Note: the PDK is modified. The flow below ran on ASAP7 with modified .lib files, in which the cells' delays, pin capacitances and power were randomly rescaled. The results are therefore not those of the original ASAP7. The other PDK files (.lef, .gds, wire RC) are unchanged.

<file path="src/rtl/mmio_responder.sv">
// Memory-mapped responder for a 64 KiB window on the data bus: free-running
// timer with compare interrupt plus a byte-wide transmit FIFO.
module mmio_responder #(
    parameter logic [31:0] BASE_ADDR  = 32'hFFFF0000,
    parameter int          FIFO_DEPTH = 4
) (
    input  logic        Clk,
    input  logic        Reset,
    input  logic [31:0] Address,
    input  logic        Wr,
    input  logic [31:0] Datain,
    output logic [31:0] Dataout,
    output logic        Hit,
    output logic [7:0]  TxData,
    output logic        TxValid,
    input  logic        TxReady,
    output logic        TimerIrq
);
    localparam int PTR_W = (FIFO_DEPTH > 1) ? $clog2(FIFO_DEPTH) : 1;
    localparam int CNT_W = $clog2(FIFO_DEPTH) + 1;
    localparam logic [PTR_W-1:0] LAST_PTR = PTR_W'(FIFO_DEPTH - 1);
    localparam logic [CNT_W-1:0] FULL_CNT = CNT_W'(FIFO_DEPTH);

    localparam logic [13:0] W_COUNT  = 14'd0;
    localparam logic [13:0] W_CMP    = 14'd1;
    localparam logic [13:0] W_STATUS = 14'd2;
    localparam logic [13:0] W_TXDATA = 14'd3;
    localparam logic [13:0] W_CTRL   = 14'd4;

    logic [31:0]      count;
    logic [31:0]      cmp;
    logic [1:0]       ctrl;
    logic             irqPending;
    logic             overflow;
    logic [7:0]       fifoMem [FIFO_DEPTH];
    logic [PTR_W-1:0] rdPtr;
    logic [PTR_W-1:0] wrPtr;
    logic [CNT_W-1:0] fifoCount;

    logic [13:0] wordSel;
    logic        wrEn, wrCount, wrCmp, wrStatus, wrCtrl, pushReq, pushOk, pop;
    logic        fifoFull, fifoEmpty, match;
    logic [2:0]  countField;
    logic [31:0] readData;
    logic        unusedAddrBits;

    assign unusedAddrBits = ^Address[1:0];

    assign wordSel  = Address[15:2];
    assign Hit      = (Address[31:16] == BASE_ADDR[31:16]);
    assign wrEn     = Wr & Hit;
    assign wrCount  = wrEn & (wordSel == W_COUNT);
    assign wrCmp    = wrEn & (wordSel == W_CMP);
    assign wrStatus = wrEn & (wordSel == W_STATUS);
    assign pushReq  = wrEn & (wordSel == W_TXDATA);
    assign wrCtrl   = wrEn & (wordSel == W_CTRL);

    assign fifoFull  = (fifoCount == FULL_CNT);
    assign fifoEmpty = (fifoCount == '0);
    assign pop       = !fifoEmpty & TxReady;
    // A pop in the same cycle frees the slot, so a push into a full FIFO still lands.
    assign pushOk    = pushReq & (!fifoFull | pop);
    assign match     = ctrl[0] & (count == cmp);

    assign TxData   = fifoMem[rdPtr];
    assign TxValid  = !fifoEmpty;
    assign TimerIrq = irqPending & ctrl[1];

    assign countField = 3'(fifoCount);

    always_comb begin
        readData = '0;
        case (wordSel)
            W_COUNT:  readData = count;
            W_CMP:    readData = cmp;
            W_STATUS: readData = {25'd0, countField, overflow, fifoEmpty, fifoFull, irqPending};
            W_CTRL:   readData = {30'd0, ctrl};
            default:  readData = '0;
        endcase
    end

    function automatic logic [PTR_W-1:0] nextPtr(input logic [PTR_W-1:0] p);
        return (p == LAST_PTR) ? '0 : p + 1'b1;
    endfunction

    always_ff @(posedge Clk) begin
        if (Reset) begin
            Dataout    <= '0;
            count      <= '0;
            cmp        <= '0;
            ctrl       <= '0;
            irqPending <= 1'b0;
            overflow   <= 1'b0;
            rdPtr      <= '0;
            wrPtr      <= '0;
            fifoCount  <= '0;
            for (int i = 0; i < FIFO_DEPTH; i++) fifoMem[i] <= '0;
        end else begin
            Dataout <= Hit ? readData : '0;

            if (wrCmp)  cmp  <= Datain;
            if (wrCtrl) ctrl <= Datain[1:0];

            if (wrCount)      count <= Datain;
            else if (match)   count <= '0;
            else if (ctrl[0]) count <= count + 32'd1;

            if (match)                      irqPending <= 1'b1;
            else if (wrStatus && Datain[0]) irqPending <= 1'b0;

            if (pushReq && !pushOk)         overflow <= 1'b1;
            else if (wrStatus && Datain[3]) overflow <= 1'b0;

            if (pushOk) begin
                fifoMem[wrPtr] <= Datain[7:0];
                wrPtr          <= nextPtr(wrPtr);
            end
            if (pop) rdPtr <= nextPtr(rdPtr);

            if (pushOk && !pop)      fifoCount <= fifoCount + 1'b1;
            else if (!pushOk && pop) fifoCount <= fifoCount - 1'b1;
        end
    end
endmodule

</file>
<file path="config.mk">
export PLATFORM = asap7
export DESIGN_NAME = mmio_responder
export DESIGN_NICKNAME = d
export VERILOG_FILES = /design/src/rtl/mmio_responder.sv
export SDC_FILE = /design/constraint.sdc
export NUM_CORES = 1
export LEC_CHECK = 0
export ABC_CLOCK_PERIOD_IN_PS = 270
export BC_NLDM_LIB_FILES = /design/modified/asap7sc7p5t_AO_RVT_FF_nldm_211120.lib /design/modified/asap7sc7p5t_INVBUF_RVT_FF_nldm_220122.lib /design/modified/asap7sc7p5t_OA_RVT_FF_nldm_211120.lib /design/modified/asap7sc7p5t_SIMPLE_RVT_FF_nldm_211120.lib /design/modified/asap7sc7p5t_SEQ_RVT_FF_nldm_220123.lib
export BUFFER_PORTS_ARGS = -buffer_cell BUFx4_ASAP7_75t_R
export CAP_MARGIN = 20
export CORE_MARGIN = 2.5
export CORE_UTILIZATION = 37
export CORNER = BC
export DETAILED_ROUTE_END_ITERATION = 8
export PLACE_DENSITY_LB_ADDON = 0.05
export SLEW_MARGIN = 5
export SYNTH_ARGS = -nofsm -noshare
export SYNTH_HDL_FRONTEND = slang
export SYNTH_SLANG_ARGS = --single-unit
</file>
<file path="constraint.sdc">
# times in ps, capacitances in fF
create_clock -name Clk -period 270 [get_ports Clk]
set_clock_uncertainty 15 [all_clocks]
set_input_delay 13.5 -clock Clk [delete_from_list [all_inputs] [get_ports Clk]]
set_output_delay 13.5 -clock Clk [all_outputs]
set_load 3 [all_outputs]
</file>
<file path="asap7_excerpts/config.mk">
# Some lines of asap7/config.mk
# The design's config.mk overrides what is set with ?=.
export DONT_USE_CELLS          = *x1p*_ASAP7* *xp*_ASAP7*
export DONT_USE_CELLS          += SDF* ICG*
export IO_PLACER_H             ?= M4
export IO_PLACER_V             ?= M5
export MIN_ROUTING_LAYER       ?= M2
export MIN_CLK_ROUTING_LAYER   ?= M4
export MAX_ROUTING_LAYER       ?= M7
</file>
<file path="asap7_excerpts/tech.lef">
# Some lines of asap7/lef/asap7_tech_1x_201209.lef
LAYER M1
  TYPE ROUTING ;
  DIRECTION VERTICAL ;
  PITCH 0.036 ;
  WIDTH 0.018 ;
END M1
LAYER M2
  TYPE ROUTING ;
  DIRECTION HORIZONTAL ;
  WIDTH 0.018 ;
  PITCH 0.045 0.036 ;
END M2
LAYER M3
  TYPE ROUTING ;
  DIRECTION VERTICAL ;
  PITCH 0.036 ;
  WIDTH 0.018 ;
END M3
LAYER M4
  TYPE ROUTING ;
  DIRECTION HORIZONTAL ;
  PITCH 0.048 ;
  WIDTH 0.024 ;
END M4
LAYER M5
  TYPE ROUTING ;
  DIRECTION VERTICAL ;
  PITCH 0.048 ;
  WIDTH 0.024 ;
END M5
LAYER M6
  TYPE ROUTING ;
  DIRECTION HORIZONTAL ;
  PITCH 0.064 ;
  WIDTH 0.032 ;
END M6
LAYER M7
  TYPE ROUTING ;
  DIRECTION VERTICAL ;
  PITCH 0.064 ;
  WIDTH 0.032 ;
  TYPE ROUTING ;
  DIRECTION VERTICAL ;
END M7
# Some lines of asap7/lef/asap7sc7p5t_28_R_1x_220121a.lef
SITE asap7sc7p5t
  CLASS CORE ;
  SIZE 0.054 BY 0.270 ;
END asap7sc7p5t
</file>
<file path="asap7_excerpts/setRC.tcl">
# Some lines of asap7/setRC.tcl
# kohm/um and fF/um, for estimates until the routed wires are extracted.
set_layer_rc -layer M2 -resistance 4.62311E-02 -capacitance 1.84542E-01
set_layer_rc -layer M3 -resistance 3.63251E-02 -capacitance 1.53955E-01
set_layer_rc -layer M4 -resistance 2.03083E-02 -capacitance 1.89434E-01
set_layer_rc -layer M5 -resistance 1.93005E-02 -capacitance 1.71593E-01
set_layer_rc -layer M6 -resistance 1.18619E-02 -capacitance 1.76146E-01
set_layer_rc -layer M7 -resistance 1.25311E-02 -capacitance 1.47030E-01
set_wire_rc -signal -resistance 3.23151E-02 -capacitance 1.73323E-01
set_wire_rc -clock -resistance 5.13971E-02 -capacitance 1.44549E-01
</file>
<file path="asap7_excerpts/modified/cells.lib">
/* Modified .lib (not the original ASAP7 values) */
/* Excerpt of the modified library that the flow read. It holds, for a selection of cell families,
   the type with the most total area after synthesis of run 1. It also covers part of the worst
   setup path after synthesis of run 1. Delay tables are given for some arcs of that path, cut to
   the rows and columns near its slews and loads. Of an arc's conditions, only those that set its
   delay on the path are kept. The other tables are samples, cut to their first index points. All
   files have the units and conditions of the first. Other cells, attributes and tables are omitted.
   */
/* /design/modified/asap7sc7p5t_AO_RVT_FF_nldm_211120.lib (modified) */
library (asap7sc7p5t_AO_RVT_FF_nldm_211120) {
  delay_model : table_lookup;
  capacitive_load_unit (1,ff);
  leakage_power_unit : "1pW";
  time_unit : "1ps";
  voltage_unit : "1V";
  input_threshold_pct_fall : 50;
  input_threshold_pct_rise : 50;
  nom_voltage : 0.77;
  output_threshold_pct_fall : 50;
  output_threshold_pct_rise : 50;
  slew_lower_threshold_pct_fall : 10;
  slew_lower_threshold_pct_rise : 10;
  slew_upper_threshold_pct_fall : 90;
  slew_upper_threshold_pct_rise : 90;
  lu_table_template (delay_template_7x7_x1) {
    variable_1 : input_net_transition;
    variable_2 : total_output_net_capacitance;
  }
  cell (AO32x1_ASAP7_75t_R) {
    area : 0.11664;
    leakage_power () {
      value : 110.227;
    }
    pin (Y) {
      direction : output;
      function : "(A1 * A2 * A3) + (B1 * B2)";
      timing () {
        related_pin : "A3";
        timing_sense : positive_unate;
        timing_type : combinational;
        when : "(A1 * A2 * B1 * !B2)";
        cell_fall (delay_template_7x7_x1) {
          index_1 ("5, 10");
          index_2 ("0.72, 1.44, 2.88");
          values ( \
            "20.7177, 23.0646, 26.9636", \
            "21.8365, 24.1885, 28.1068" \
          );
        }
      }
    }
    pin (A1) {
      direction : input;
      capacitance : 0.689357;
    }
    pin (A2) {
      direction : input;
      capacitance : 0.582474;
    }
    pin (A3) {
      direction : input;
      capacitance : 0.641636;
    }
    pin (B1) {
      direction : input;
      capacitance : 0.602527;
    }
    pin (B2) {
      direction : input;
      capacitance : 0.54943;
    }
  }
}
/* /design/modified/asap7sc7p5t_INVBUF_RVT_FF_nldm_220122.lib (modified) */
library (asap7sc7p5t_INVBUF_RVT_FF_nldm_211120) {
  lu_table_template (delay_template_7x7_x1) {
    variable_1 : input_net_transition;
    variable_2 : total_output_net_capacitance;
  }
  cell (BUFx2_ASAP7_75t_R) {
    area : 0.0729;
    leakage_power () {
      value : 131.338;
    }
    pin (Y) {
      direction : output;
      function : "A";
      timing () {
        related_pin : "A";
        timing_sense : positive_unate;
        timing_type : combinational;
        cell_fall (delay_template_7x7_x1) {
          index_1 ("5, 10");
          index_2 ("2.88, 5.76, 11.52");
          values ( \
            "9.98752, 12.4294, 16.8723", \
            "11.0369, 13.46, 17.9016" \
          );
        }
      }
    }
    pin (A) {
      direction : input;
      capacitance : 0.761695;
    }
  }
  cell (INVx1_ASAP7_75t_R) {
    area : 0.04374;
    leakage_power () {
      value : 33.2685;
    }
    pin (Y) {
      direction : output;
      function : "!A";
      timing () {
        related_pin : "A";
        timing_sense : negative_unate;
        timing_type : combinational;
        cell_rise (delay_template_7x7_x1) {
          index_1 ("5, 10");
          index_2 ("0.72, 1.44, 2.88");
          values ( \
            "3.75808, 5.18704, 7.98518", \
            "4.82754, 6.40386, 9.18939" \
          );
        }
      }
    }
    pin (A) {
      direction : input;
      capacitance : 0.738413;
    }
  }
}
/* /design/modified/asap7sc7p5t_OA_RVT_FF_nldm_211120.lib (modified) */
library (asap7sc7p5t_OA_RVT_FF_nldm_211120) {
  lu_table_template (delay_template_7x7_x1) {
    variable_1 : input_net_transition;
    variable_2 : total_output_net_capacitance;
  }
  power_lut_template (power_template_7x7_x1) {
    variable_1 : input_transition_time;
    variable_2 : total_output_net_capacitance;
  }
  cell (OA211x2_ASAP7_75t_R) {
    area : 0.11664;
    leakage_power () {
      value : 120.857;
    }
    pin (Y) {
      direction : output;
      function : "(A1 * B * C) + (A2 * B * C)";
      timing () {
        related_pin : "A1";
        timing_sense : positive_unate;
        timing_type : combinational;
        cell_rise (delay_template_7x7_x1) {
          index_1 ("5, 10");
          index_2 ("1.44, 2.88");
          values ( \
            "21.8757, 25.1352", \
            "23.4799, 26.6313" \
          );
        }
      }
      internal_power () {
        related_pin : "C";
        when : "(!A1 * A2 * B)";
        rise_power (power_template_7x7_x1) {
          index_1 ("5, 10");
          index_2 ("1.44, 2.88, 5.76");
          values ( \
            "0.350713, 0.359881, 0.373993", \
            "0.347461, 0.356319, 0.370552" \
          );
        }
      }
    }
    pin (A1) {
      direction : input;
      capacitance : 0.671046;
    }
    pin (A2) {
      direction : input;
      capacitance : 0.70732;
    }
    pin (B) {
      direction : input;
      capacitance : 0.541901;
    }
    pin (C) {
      direction : input;
      capacitance : 0.554604;
    }
  }
}
/* /design/modified/asap7sc7p5t_SIMPLE_RVT_FF_nldm_211120.lib (modified) */
library (asap7sc7p5t_SIMPLE_RVT_FF_nldm_250407) {
  lu_table_template (delay_template_7x7) {
    variable_1 : input_net_transition;
    variable_2 : total_output_net_capacitance;
  }
  power_lut_template (power_template_7x7) {
    variable_1 : input_transition_time;
    variable_2 : total_output_net_capacitance;
  }
  cell (AND2x2_ASAP7_75t_R) {
    area : 0.08748;
    cell_leakage_power : 160.846;
    leakage_power () {
      value : 160.846;
    }
    pin (Y) {
      direction : output;
      function : "(A * B)";
      timing () {
        related_pin : "A";
        timing_sense : positive_unate;
        timing_type : combinational;
        cell_rise (delay_template_7x7) {
          index_1 ("5, 10, 20");
          index_2 ("1.44, 2.88, 5.76");
          values ( \
            "9.96866, 11.6756, 14.6201", \
            "10.634, 12.3393, 15.2799", \
            "11.8215, 13.5359, 16.4852" \
          );
        }
      }
    }
    pin (A) {
      direction : input;
      capacitance : 0.644701;
    }
    pin (B) {
      direction : input;
      capacitance : 0.657793;
    }
  }
  cell (FAx1_ASAP7_75t_R) {
    area : 0.20412;
    cell_leakage_power : 155.61;
    leakage_power () {
      value : 155.61;
    }
    pin (CON) {
      direction : output;
      function : "(!A * !B) + (!A * !CI) + (!B * !CI)";
      timing () {
        related_pin : "A";
        timing_sense : negative_unate;
        timing_type : combinational;
        cell_rise (delay_template_7x7) {
          index_1 ("5, 10, 20");
          index_2 ("0.72, 1.44, 2.88");
          values ( \
            "11.9392, 15.1521, 21.5073", \
            "13.0903, 16.3141, 22.6881", \
            "15.1961, 18.4197, 24.8098" \
          );
        }
      }
    }
    pin (SN) {
      direction : output;
      function : "(A * B * !CI) + (A * !B * CI) + (!A * B * CI) + (!A * !B * !CI)";
    }
    pin (A) {
      direction : input;
      capacitance : 2.96276;
    }
    pin (B) {
      direction : input;
      capacitance : 3.25087;
    }
    pin (CI) {
      direction : input;
      capacitance : 2.39437;
    }
  }
  cell (NAND2x1_ASAP7_75t_R) {
    area : 0.08748;
    cell_leakage_power : 108.074;
    leakage_power () {
      value : 108.074;
    }
    pin (Y) {
      direction : output;
      function : "(!A) + (!B)";
      timing () {
        related_pin : "A";
        timing_sense : negative_unate;
        timing_type : combinational;
        cell_rise (delay_template_7x7) {
          index_1 ("5, 10, 20");
          index_2 ("0.72, 1.44");
          values ( \
            "6.9019, 8.68391", \
            "8.36064, 10.1533", \
            "10.9419, 13.0749" \
          );
        }
      }
      internal_power () {
        related_pin : "B";
        rise_power (power_template_7x7) {
          index_1 ("5, 10, 20");
          index_2 ("0.72, 1.44");
          values ( \
            "0.380718, 0.416248", \
            "0.347238, 0.378063", \
            "0.335401, 0.353842" \
          );
        }
      }
    }
    pin (A) {
      direction : input;
      capacitance : 1.64005;
    }
    pin (B) {
      direction : input;
      capacitance : 1.64244;
    }
  }
  cell (NOR2x1_ASAP7_75t_R) {
    area : 0.08748;
    cell_leakage_power : 69.7268;
    leakage_power () {
      value : 69.7268;
    }
    pin (Y) {
      direction : output;
      function : "(!A * !B)";
      timing () {
        related_pin : "B";
        timing_sense : negative_unate;
        timing_type : combinational;
        cell_rise (delay_template_7x7) {
          index_1 ("20, 40, 80");
          index_2 ("0.72, 1.44, 2.88");
          values ( \
            "7.295, 9.522, 13.0947", \
            "9.18992, 12.0846, 16.7497", \
            "11.6735, 15.4634, 21.622" \
          );
        }
      }
    }
    pin (A) {
      direction : input;
      capacitance : 1.23107;
    }
    pin (B) {
      direction : input;
      capacitance : 1.24773;
    }
  }
  cell (OR3x1_ASAP7_75t_R) {
    area : 0.08748;
    cell_leakage_power : 102.657;
    leakage_power () {
      value : 102.657;
    }
    pin (Y) {
      direction : output;
      function : "(A) + (B) + (C)";
    }
    pin (A) {
      direction : input;
      capacitance : 0.699454;
    }
    pin (B) {
      direction : input;
      capacitance : 0.65611;
    }
    pin (C) {
      direction : input;
      capacitance : 0.691507;
    }
  }
  cell (OR5x1_ASAP7_75t_R) {
    area : 0.11664;
    pin (Y) {
      direction : output;
      function : "(A) + (B) + (C) + (D) + (E)";
      timing () {
        related_pin : "C";
        timing_sense : positive_unate;
        timing_type : combinational;
        cell_fall (delay_template_7x7) {
          index_1 ("10, 20, 40");
          index_2 ("1.44, 2.88, 5.76");
          values ( \
            "32.1648, 37.0589, 45.1295", \
            "33.8671, 38.759, 46.8307", \
            "37.0219, 41.9488, 50.0541" \
          );
        }
      }
    }
    pin (A) {
      direction : input;
      capacitance : 0.607054;
    }
    pin (B) {
      direction : input;
      capacitance : 0.559051;
    }
    pin (C) {
      direction : input;
      capacitance : 0.556907;
    }
    pin (D) {
      direction : input;
      capacitance : 0.557342;
    }
    pin (E) {
      direction : input;
      capacitance : 0.600964;
    }
  }
  cell (XNOR2x2_ASAP7_75t_R) {
    area : 0.16038;
    pin (Y) {
      direction : output;
      function : "(A * B) + (!A * !B)";
      timing () {
        related_pin : "B";
        timing_sense : negative_unate;
        timing_type : combinational;
        when : "!A";
        cell_fall (delay_template_7x7) {
          index_1 ("5, 10, 20");
          index_2 ("1.44, 2.88");
          values ( \
            "25.0512, 27.6978", \
            "26.2753, 28.9167", \
            "28.2238, 30.8665" \
          );
        }
      }
    }
    pin (A) {
      direction : input;
      capacitance : 1.16882;
    }
    pin (B) {
      direction : input;
      capacitance : 1.09549;
    }
  }
  cell (XOR2x2_ASAP7_75t_R) {
    area : 0.16038;
    cell_leakage_power : 170.338;
    leakage_power () {
      value : 170.338;
    }
    pin (Y) {
      direction : output;
      function : "(A * !B) + (!A * B)";
    }
    pin (A) {
      direction : input;
      capacitance : 1.07549;
    }
    pin (B) {
      direction : input;
      capacitance : 1.16828;
    }
  }
}
/* /design/modified/asap7sc7p5t_SEQ_RVT_FF_nldm_220123.lib (modified) */
library (asap7sc7p5t_SEQ_RVT_FF_nldm_220123) {
  lu_table_template (delay_template_7x7) {
    variable_1 : input_net_transition;
    variable_2 : total_output_net_capacitance;
  }
  power_lut_template (passive_power_template_7x1) {
    variable_1 : input_transition_time;
  }
  cell (DFFHQNx1_ASAP7_75t_R) {
    area : 0.2916;
    leakage_power () {
      value : 307.424;
    }
    pin (QN) {
      direction : output;
      function : "IQN";
      timing () {
        related_pin : "CLK";
        timing_sense : non_unate;
        timing_type : rising_edge;
        cell_fall (delay_template_7x7) {
          index_1 ("5, 10");
          index_2 ("2.88, 5.76, 11.52");
          values ( \
            "27.4332, 33.2808, 43.034", \
            "28.4427, 34.2896, 44.0332" \
          );
        }
      }
    }
    pin (CLK) {
      direction : input;
      capacitance : 0.657733;
      internal_power () {
        when : "(!D * !QN)";
        fall_power (passive_power_template_7x1) {
          index_1 ("5, 10");
          values ( \
            "0.839429, 0.832653" \
          );
        }
      }
    }
    pin (D) {
      direction : input;
      capacitance : 0.782901;
    }
    ff (IQN,IQNN) {
      clocked_on : "CLK";
      next_state : "!D";
    }
  }
}
</file>
(results with the modified .lib)
# The excerpt's cells in the synthesized netlist of run 1
# synth_cells_by_type
cell_type,count,total_area_um2
DFFHQNx1,141,41.116
OA211x2,75,8.748
NAND2x1,80,6.998
NOR2x1,49,4.287
INVx1,89,3.893
BUFx2,52,3.791
XOR2x2,22,3.528
AO32x1,27,3.149
AND2x2,26,2.274
XNOR2x2,13,2.085
OR3x1,20,1.750
OR5x1,11,1.283
FAx1,1,0.204
other types (24),182,21.039
total,788,104.145

# Worst setup path after synthesis of run 1, arc by arc
# OpenSTA, ideal clock, no wires.
# synth_launch
path_kind,register to register
launch_clock_arrival_ps,0.0
# synth_path_arcs
cell_type,pins,edges,in_slew_ps,load_fF,arc_delay_ps,t_out_ps
DFFHQNx1,CLK->QN,rise->fall,0.0,5.60,31.9,31.9
OR5x1,C->Y,fall->fall,24.7,3.81,42.1,74.0
OR5x1,E->Y,fall->fall,25.7,1.99,37.7,111.7
OR3x1,C->Y,fall->fall,17.3,0.76,20.9,132.6
BUFx2,A->Y,fall->fall,8.4,6.76,13.9,146.5
OR4x1,C->Y,fall->fall,12.6,2.98,32.5,179.0
NOR2x1,B->Y,fall->rise,20.3,1.10,8.5,187.5
XNOR2x2,B->Y,rise->fall,10.9,0.64,25.0,212.5
AO32x1,A3->Y,fall->fall,6.8,0.78,21.3,233.8
# synth_capture
arrival_ps,233.8
required_time_ps,248.7
slack_ps,15.0

(results with the modified .lib)
==> run_results.csv, run 1 <==
group,metric,value,unit
global_routing,grt_busiest_layer,"M2",
die,num_rows,61,
die,die_area,474,µm²
timing,finalCritPeriodShare,97.5,%
synth,yosysUniqueCellTypes,37,
synth,synth_comb_area_leader,"compound AO/OA/AOI/OAI gates",
power_and_ir_drop,ir_drop,10300,µV
clocking,cts_buffers,17,
timing,relSlewSlack,59.6,%
synth,postSynthAreaPerCell,0.132,µm²
worst_setup_path,cp.required,294,ps
synth,syn-instance-count,788,
synth,syn-cell-area,104,µm²
synth,synthTopCellsByArea,"DFFHQNx1, OA211x2, NAND2x1",
global_routing,grt_use_m4,2.06,%
detailed_routing,vias,8559,
timing,grt_setup_unrepaired,"no",
die,die_w,21.8,µm
synth,synth_nets,857,
worst_setup_path,critPathSlowestCell,"OR3x2",
clocking,clock_sinks,141,
synth,ys_seq_area_share,39.5,%
global_routing,gr-usage-all-layers,7.11,%
detailed_routing,firstDrtPassIters,3,
synth,synth-xor-area-share,5.56,%
clocking,clk_pin_slew,13,ps
timing,max_freq,3800,MHz
final_layout,finalNetCount,1117,
detailed_routing,routed_wl,2820,µm
placed_design,placed_area,119,µm²
final_layout,seqCellArea,41.1,µm²
detailed_routing,dr.first_iter.drc_count,166,
global_routing,grt_pass1_vias,8100,
timing,slew_violations,0,
final_layout,multi_input_area,55.0,µm²
synth,synth_fa_ha_area_share,0.322,%
die,core-area,275,µm²
synth,synth_top_area_cell,"DFFHQNx1",
timing,timing.final.crit_period,263,ps
clocking,cts_tree,"done",
die,io_pins,111,
final_layout,fin_area,136,µm²
global_routing,grt_use_m3,14.9,%
worst_hold_path,hold_depth,5,
worst_setup_path,cp_common_cell,"OR5x1",
detailed_routing,drtAntennaViolNets,0,
global_routing,grt_pass1_wl,4370,µm
global_routing,grt_max_degree,57,
worst_setup_path,cp.arrival,287,ps
placed_design,gp_congestion,0.548,
worst_setup_path,critPathMaxFanout,8,
final_layout,diodes,0,
synth,async_reset_ff_share,0,%
final_layout,syn_to_final_growth,30.4,%
worst_setup_path,crit_type,"flip-flop to flip-flop",
final_layout,drive_gt1_share,49.3,%
final_layout,finish.utilization,49.4,%
run,cap_violations,0,
power_and_ir_drop,total_power,2.64,mW
die,die_y,21.8,µm
die,initial_core_util,37.9,%
worst_setup_path,cpPeakStageDelay,32,ps
timing,hold_violations,0,
placed_design,dp_slack,8.09,ps
power_and_ir_drop,power-per-cell-area,19400,nW/µm²
worst_setup_path,path_cells,"XOR2x2, OR4x1, OR5x1, OR5x1, OR3x2, BUFx3, AND2x2, AO33x2, BUFx2",
synth,synth.top_cell.area_share,39.5,%
worst_setup_path,r2r_cells,9,
global_routing,use_m2,14.9,%
clocking,cts-htree-levels,4,
synth,ys.flop_type,"DFFHQNx1",
worst_setup_path,start_kind,"flip-flop",
timing,worstMarginPinSlew,129,ps
clocking,clock-root-buffer,"BUFx4",
timing,setup_viol,0,
synth,yosys_warnings,1,
clocking,clock_path_buffers,2,
detailed_routing,avgViaCountPerCell,7.23,
timing,worst_slack,6.73,ps
global_routing,overflow,0,
clocking,clk_latency,45,ps
outcome,status,"completed",
placed_design,detailed_place_hpwl,2060,µm
detailed_routing,post_drt_wl_per_cell,2.39,µm
power_and_ir_drop,p_leak,145,nW
worst_setup_path,cp-end-kind,"flip-flop",
clocking,cts_setup_buffers,0,
worst_hold_path,hp-class,"input pin to flip-flop",
placed_design,port_buffers,108,
timing,final.setup.tns,0,ps
synth,synthSimpleGateAreaFrac,21.3,%
synth,synth-compound-area-share,25.7,%
synth,synth-seq-cells,141,
detailed_routing,drcViolationCount,0,
final_layout,fill_cells,1423,
power by group:
part / switching [mW] / leakage, nW / internal, mW / total (mW)
clock network: 0.436 / 7.95 / 0.894 / 1.33
logic: 0.129 / 89.4 / 0.209 / 0.338
registers: 0.0311 / 47.5 / 0.941 / 0.972
total: 0.596 / 145 / 2.04 / 2.64
routing by layer:
metal | wire length (µm) | vias up | share of wire, %
M2 | 1080 | 4723 | 38
M3 | 1430 | 420 | 51
M4 | 188 | 114 | 6.7
M5 | 128 | 0 | 4.5
M6 | 0 | 0 | 0
M1 | - | 3302 | -
M7 | 0 | - | 0
cell usage in the layout, fill, tap and decap left out, types with 3 or more instances in the layout:
cell type  instances
AND2x2            26
AND3x1            11
AND4x1             5
AND5x1             4
AO21x1            33
AO22x1            15
AO32x1            27
AO33x2             4
AOI21x1            9
BUFx10            16
BUFx16f            4
BUFx2            147
BUFx3             34
BUFx4            109
BUFx6f             8
DFFHQNx1         140
INVx1             90
INVx4              3
NAND2x1           80
NOR2x1            49
OA211x2           75
OA21x2             7
OA22x2            25
OAI21x1            8
OAI22x1           10
OR2x2             16
OR3x1             19
OR4x1             17
OR5x1             11
XNOR2x2           13
XOR2x2            22
timing repair:
item,CTS,global route
setup endpoints to repair,0,6
hold buffers,147,0
gates resized for setup,0,2
hold endpoints to repair,111,0
layout make-up:
class | instances | area share, %
multi-input cells | 502 | 40.5
flip-flops and latches | 141 | 30.3
repair buffers | 297 | 19.1
clock buffers | 23 | 3.68
inverters | 89 | 2.87
well taps | 122 | 2.62
clock inverters | 9 | 0.945
final timing paths:
path	from	endpoint	slack, ps
setup / recovery	cmp[27]	count[17]	7
hold / removal	Address[3]	Dataout[4]	2
setup reg to reg	cmp[27]	count[17]	7
hold reg to reg	overflow	Dataout[3]	20
worst max-delay path: cells and delay by family (launching register included):
kind	cells	cell delay [ps]
flip-flops	1	31
XOR/XNOR	1	24
AO/OA/AOI/OAI	1	29
buffers and inverters	2	24
AND/OR/NAND/NOR	5	129
cell families after synthesis:
kind of cell / Yosys count
and+or+nand+nor: 242
AOI/OAI and AO/OA: 222
buffers and inverters: 145
DFF: 141
xor gates and xnor gates: 36
adders and majority gates: 2
flip-flops by register name (all words and copies together) (netlist names), 2 cells and up, named ones only:
| register | flops |
|---|---|
| Dataout | 32 |
| cmp | 32 |
| countField | 3 |
| count | 32 |
| fifoMem | 32 |
| wrPtr | 2 |
| rdPtr | 2 |
| ctrl | 2 |
Yosys cell counts, types with 2 or more instances:
library cell,number
AO32x1,27
AND4x1,5
AND2x2,26
AO221x1,2
AND3x1,11
DFFHQNx1,141
AO33x2,4
OR2x2,16
OR4x1,17
NOR2x1,49
NAND2x1,80
OAI21x1,8
OA222x2,2
AO22x1,15
XNOR2x2,13
OA211x2,75
AOI211x1,2
BUFx3,4
OAI22x1,10
AND5x1,4
OA22x2,25
BUFx2,52
AO21x1,33
OR5x1,11
OA21x2,7
AOI21x1,9
INVx1,89
NAND3x1,2
OR3x1,20
XOR2x2,22
stage by stage:
stage / instances / hold WS (ps)
floorplan: 788 / 3.93
global placement: 1004 / 16.3
detailed placement: 1004 / 17.0
CTS: 1183 / 0.793
global route: 1183 / 0.740
finish: 1183 / 1.76
No activity file was read; power rests on OpenSTA's default activity.
==> inputs of run 2 (changes only) <==
--- a/config.mk
+++ b/config.mk
@@ -13,6 +13,7 @@
 export CORE_UTILIZATION = 37
 export CORNER = BC
 export DETAILED_ROUTE_END_ITERATION = 8
+export MAX_ROUTING_LAYER = M5
 export PLACE_DENSITY_LB_ADDON = 0.05
 export SLEW_MARGIN = 5
 export SYNTH_ARGS = -nofsm -noshare
(results with the modified .lib)
==> run_results.csv, run 2 (synthesis gave the netlist of run 1 again) <==
group,metric,value,unit
power_and_ir_drop,ir_drop,13800,µV
worst_setup_path,worstSetupStartpoint,"cmp[17]",
clocking,clk_pin_slew,13,ps
die,die_w,21.8,µm
detailed_routing,avgViaCountPerCell,7.12,
final_layout,fill_cells,1430,
detailed_routing,firstDrtPassIters,4,
power_and_ir_drop,power-per-cell-area,19300,nW/µm²
global_routing,grt_max_degree,57,
timing,worst_slack,5.80,ps
global_routing,grt_pass1_vias,8053,
clocking,cts_buffers,17,
timing,hold_violations,0,
worst_setup_path,critPathTopFamily,"simple AND/OR/NAND/NOR gates",
die,core-area,275,µm²
worst_setup_path,start_kind,"flip-flop",
worst_setup_path,reg2reg_from,"cmp[17]",
timing,final.setup.tns,0,ps
timing,setup_viol,0,
detailed_routing,vias,8440,
clocking,clk_latency,46,ps
worst_setup_path,critPathSlowestCell,"OR3x2",
worst_setup_path,cp-end-kind,"flip-flop",
final_layout,layoutNonFillerInstCount,1185,
die,die_area,474,µm²
power_and_ir_drop,total_power,2.62,mW
placed_design,placed_area,119,µm²
detailed_routing,post_drt_wl_per_cell,2.39,µm
placed_design,dp_cells,1004,
detailed_routing,drcViolationCount,0,
outcome,status,"completed",
worst_setup_path,crit_cells,9,
timing,holdWs,1.33,ps
detailed_routing,dr.first_iter.drc_count,194,
worst_hold_path,hp-class,"input pin to flip-flop",
placed_design,gp_congestion,0.602,
die,num_rows,61,
timing,timing.final.crit_period,264,ps
clocking,clock-root-buffer,"BUFx4",
timing,max_freq,3790,MHz
die,initial_core_util,37.9,%
global_routing,grt_pass1_wl,4370,µm
worst_setup_path,cpPeakStageDelay,32,ps
clocking,cts_tree,"done",
worst_setup_path,cp.required,294,ps
clocking,clock_path_buffers,2,
worst_setup_path,path_cells,"XOR2x2, OR4x1, OR5x1, OR5x1, OR3x2, BUFx3, AND2x2, AO33x2, BUFx2",
placed_design,dp_slack,8.00,ps
timing,worstMarginPinSlew,126,ps
final_layout,finish.utilization,49.4,%
placed_design,port_buffers,108,
final_layout,fin_area,136,µm²
final_layout,diodes,0,
placed_design,detailed_place_hpwl,2060,µm
worst_setup_path,cp.arrival,289,ps
final_layout,layout_commonest_cell,"BUFx2",
final_layout,finalNetCount,1121,
global_routing,gr-usage-all-layers,9.25,%
die,die_y,21.8,µm
power_and_ir_drop,p_leak,145,nW
final_layout,drive_gt1_share,49.5,%
timing,grt_setup_unrepaired,"no",
detailed_routing,routed_wl,2840,µm
timing,relSlewSlack,60.5,%
global_routing,overflow,0,
die,io_pins,111,
clocking,cts-htree-levels,4,
worst_setup_path,crit_buf_inv,2,
timing,finalCritPeriodShare,97.9,%
worst_setup_path,cp_common_cell,"OR5x1",
worst_setup_path,r2r_cells,9,
clocking,clock_sinks,141,
timing,slew_violations,0,
worst_setup_path,r2r_setup_slack,6,ps
worst_setup_path,crit_type,"flip-flop to flip-flop",
run,cap_violations,0,
worst_setup_path,critPathCapture,"count[17]",
detailed_routing,drtAntennaViolNets,0,
worst_hold_path,worstHoldStart,"Datain[13]",
final_layout,layout_common_cells,"BUFx2, DFFHQNx1, BUFx4, INVx1, NAND2x1",
worst_setup_path,r2r_end,"count[17]",
final_layout,syn_to_final_growth,30.5,%
worst_setup_path,critPathMaxFanout,8,
-- run 2: changes by cell type in the layout (fill, tap and decap cells not counted) --
cell   change
BUFx8      -1
BUFx3      +1
INVx6      +1
INVx1      -1
INVx3      -1
BUFx2      +3
-- run 2: cell type report --
cell class                 count  area, µm²  area share [%]
sequential                   141       41.1            30.3
clock buffer                  22       4.83            3.55
clock inverter                 8       1.28           0.944
inverter                      89       3.89            2.86
tap                          122       3.56            2.62
multi-input combinational    502       55.0            40.5
timing repair buffer         301       26.2            19.3
-- run 2: timing repair --
item,CTS,global route
gates resized for setup,0,2
hold buffers,148,2
setup buffers,0,1
setup endpoints to repair,0,4
hold endpoints to repair,111,2
-- run 2: worst min-delay path by stage --
stage | end | cells after the start
finish | count[13] | 6
global route | count[19] | 4
CTS | count[6] | 5
detailed placement | count[28] | 2
global placement | overflow | 2
floorplan | fifoMem[1][0] | 1
-- run 2: per-layer routing --
| layer | wire length (µm) | track usage, % | vias to the layer above |
|---|---|---|---|
| M7 | 0 | - | - |
| M6 | 0 | - | 0 |
| M1 | - | - | 3307 |
| M4 | 187 | 2.34 | 105 |
| M2 | 1080 | 14.6 | 4669 |
| M3 | 1450 | 15.2 | 359 |
| M5 | 122 | 2.25 | 0 |
-- run 2: worst reg2reg max path, stage by stage (launching register included) --
cell      delay (ps)
DFFHQNx1          31
XOR2x2            24
OR4x1             27
OR5x1             31
OR5x1             26
OR3x2             32
BUFx3             17
AND2x2            17
AO33x2            30
BUFx2              9
-- run 2: report_power, final --
part | total (mW) | switching [mW] | internal, mW
Clock | 1.31 | 0.439 | 0.869
Combinational | 0.338 | 0.128 | 0.210
Sequential | 0.972 | 0.0312 | 0.941
Total | 2.62 | 0.599 | 2.02
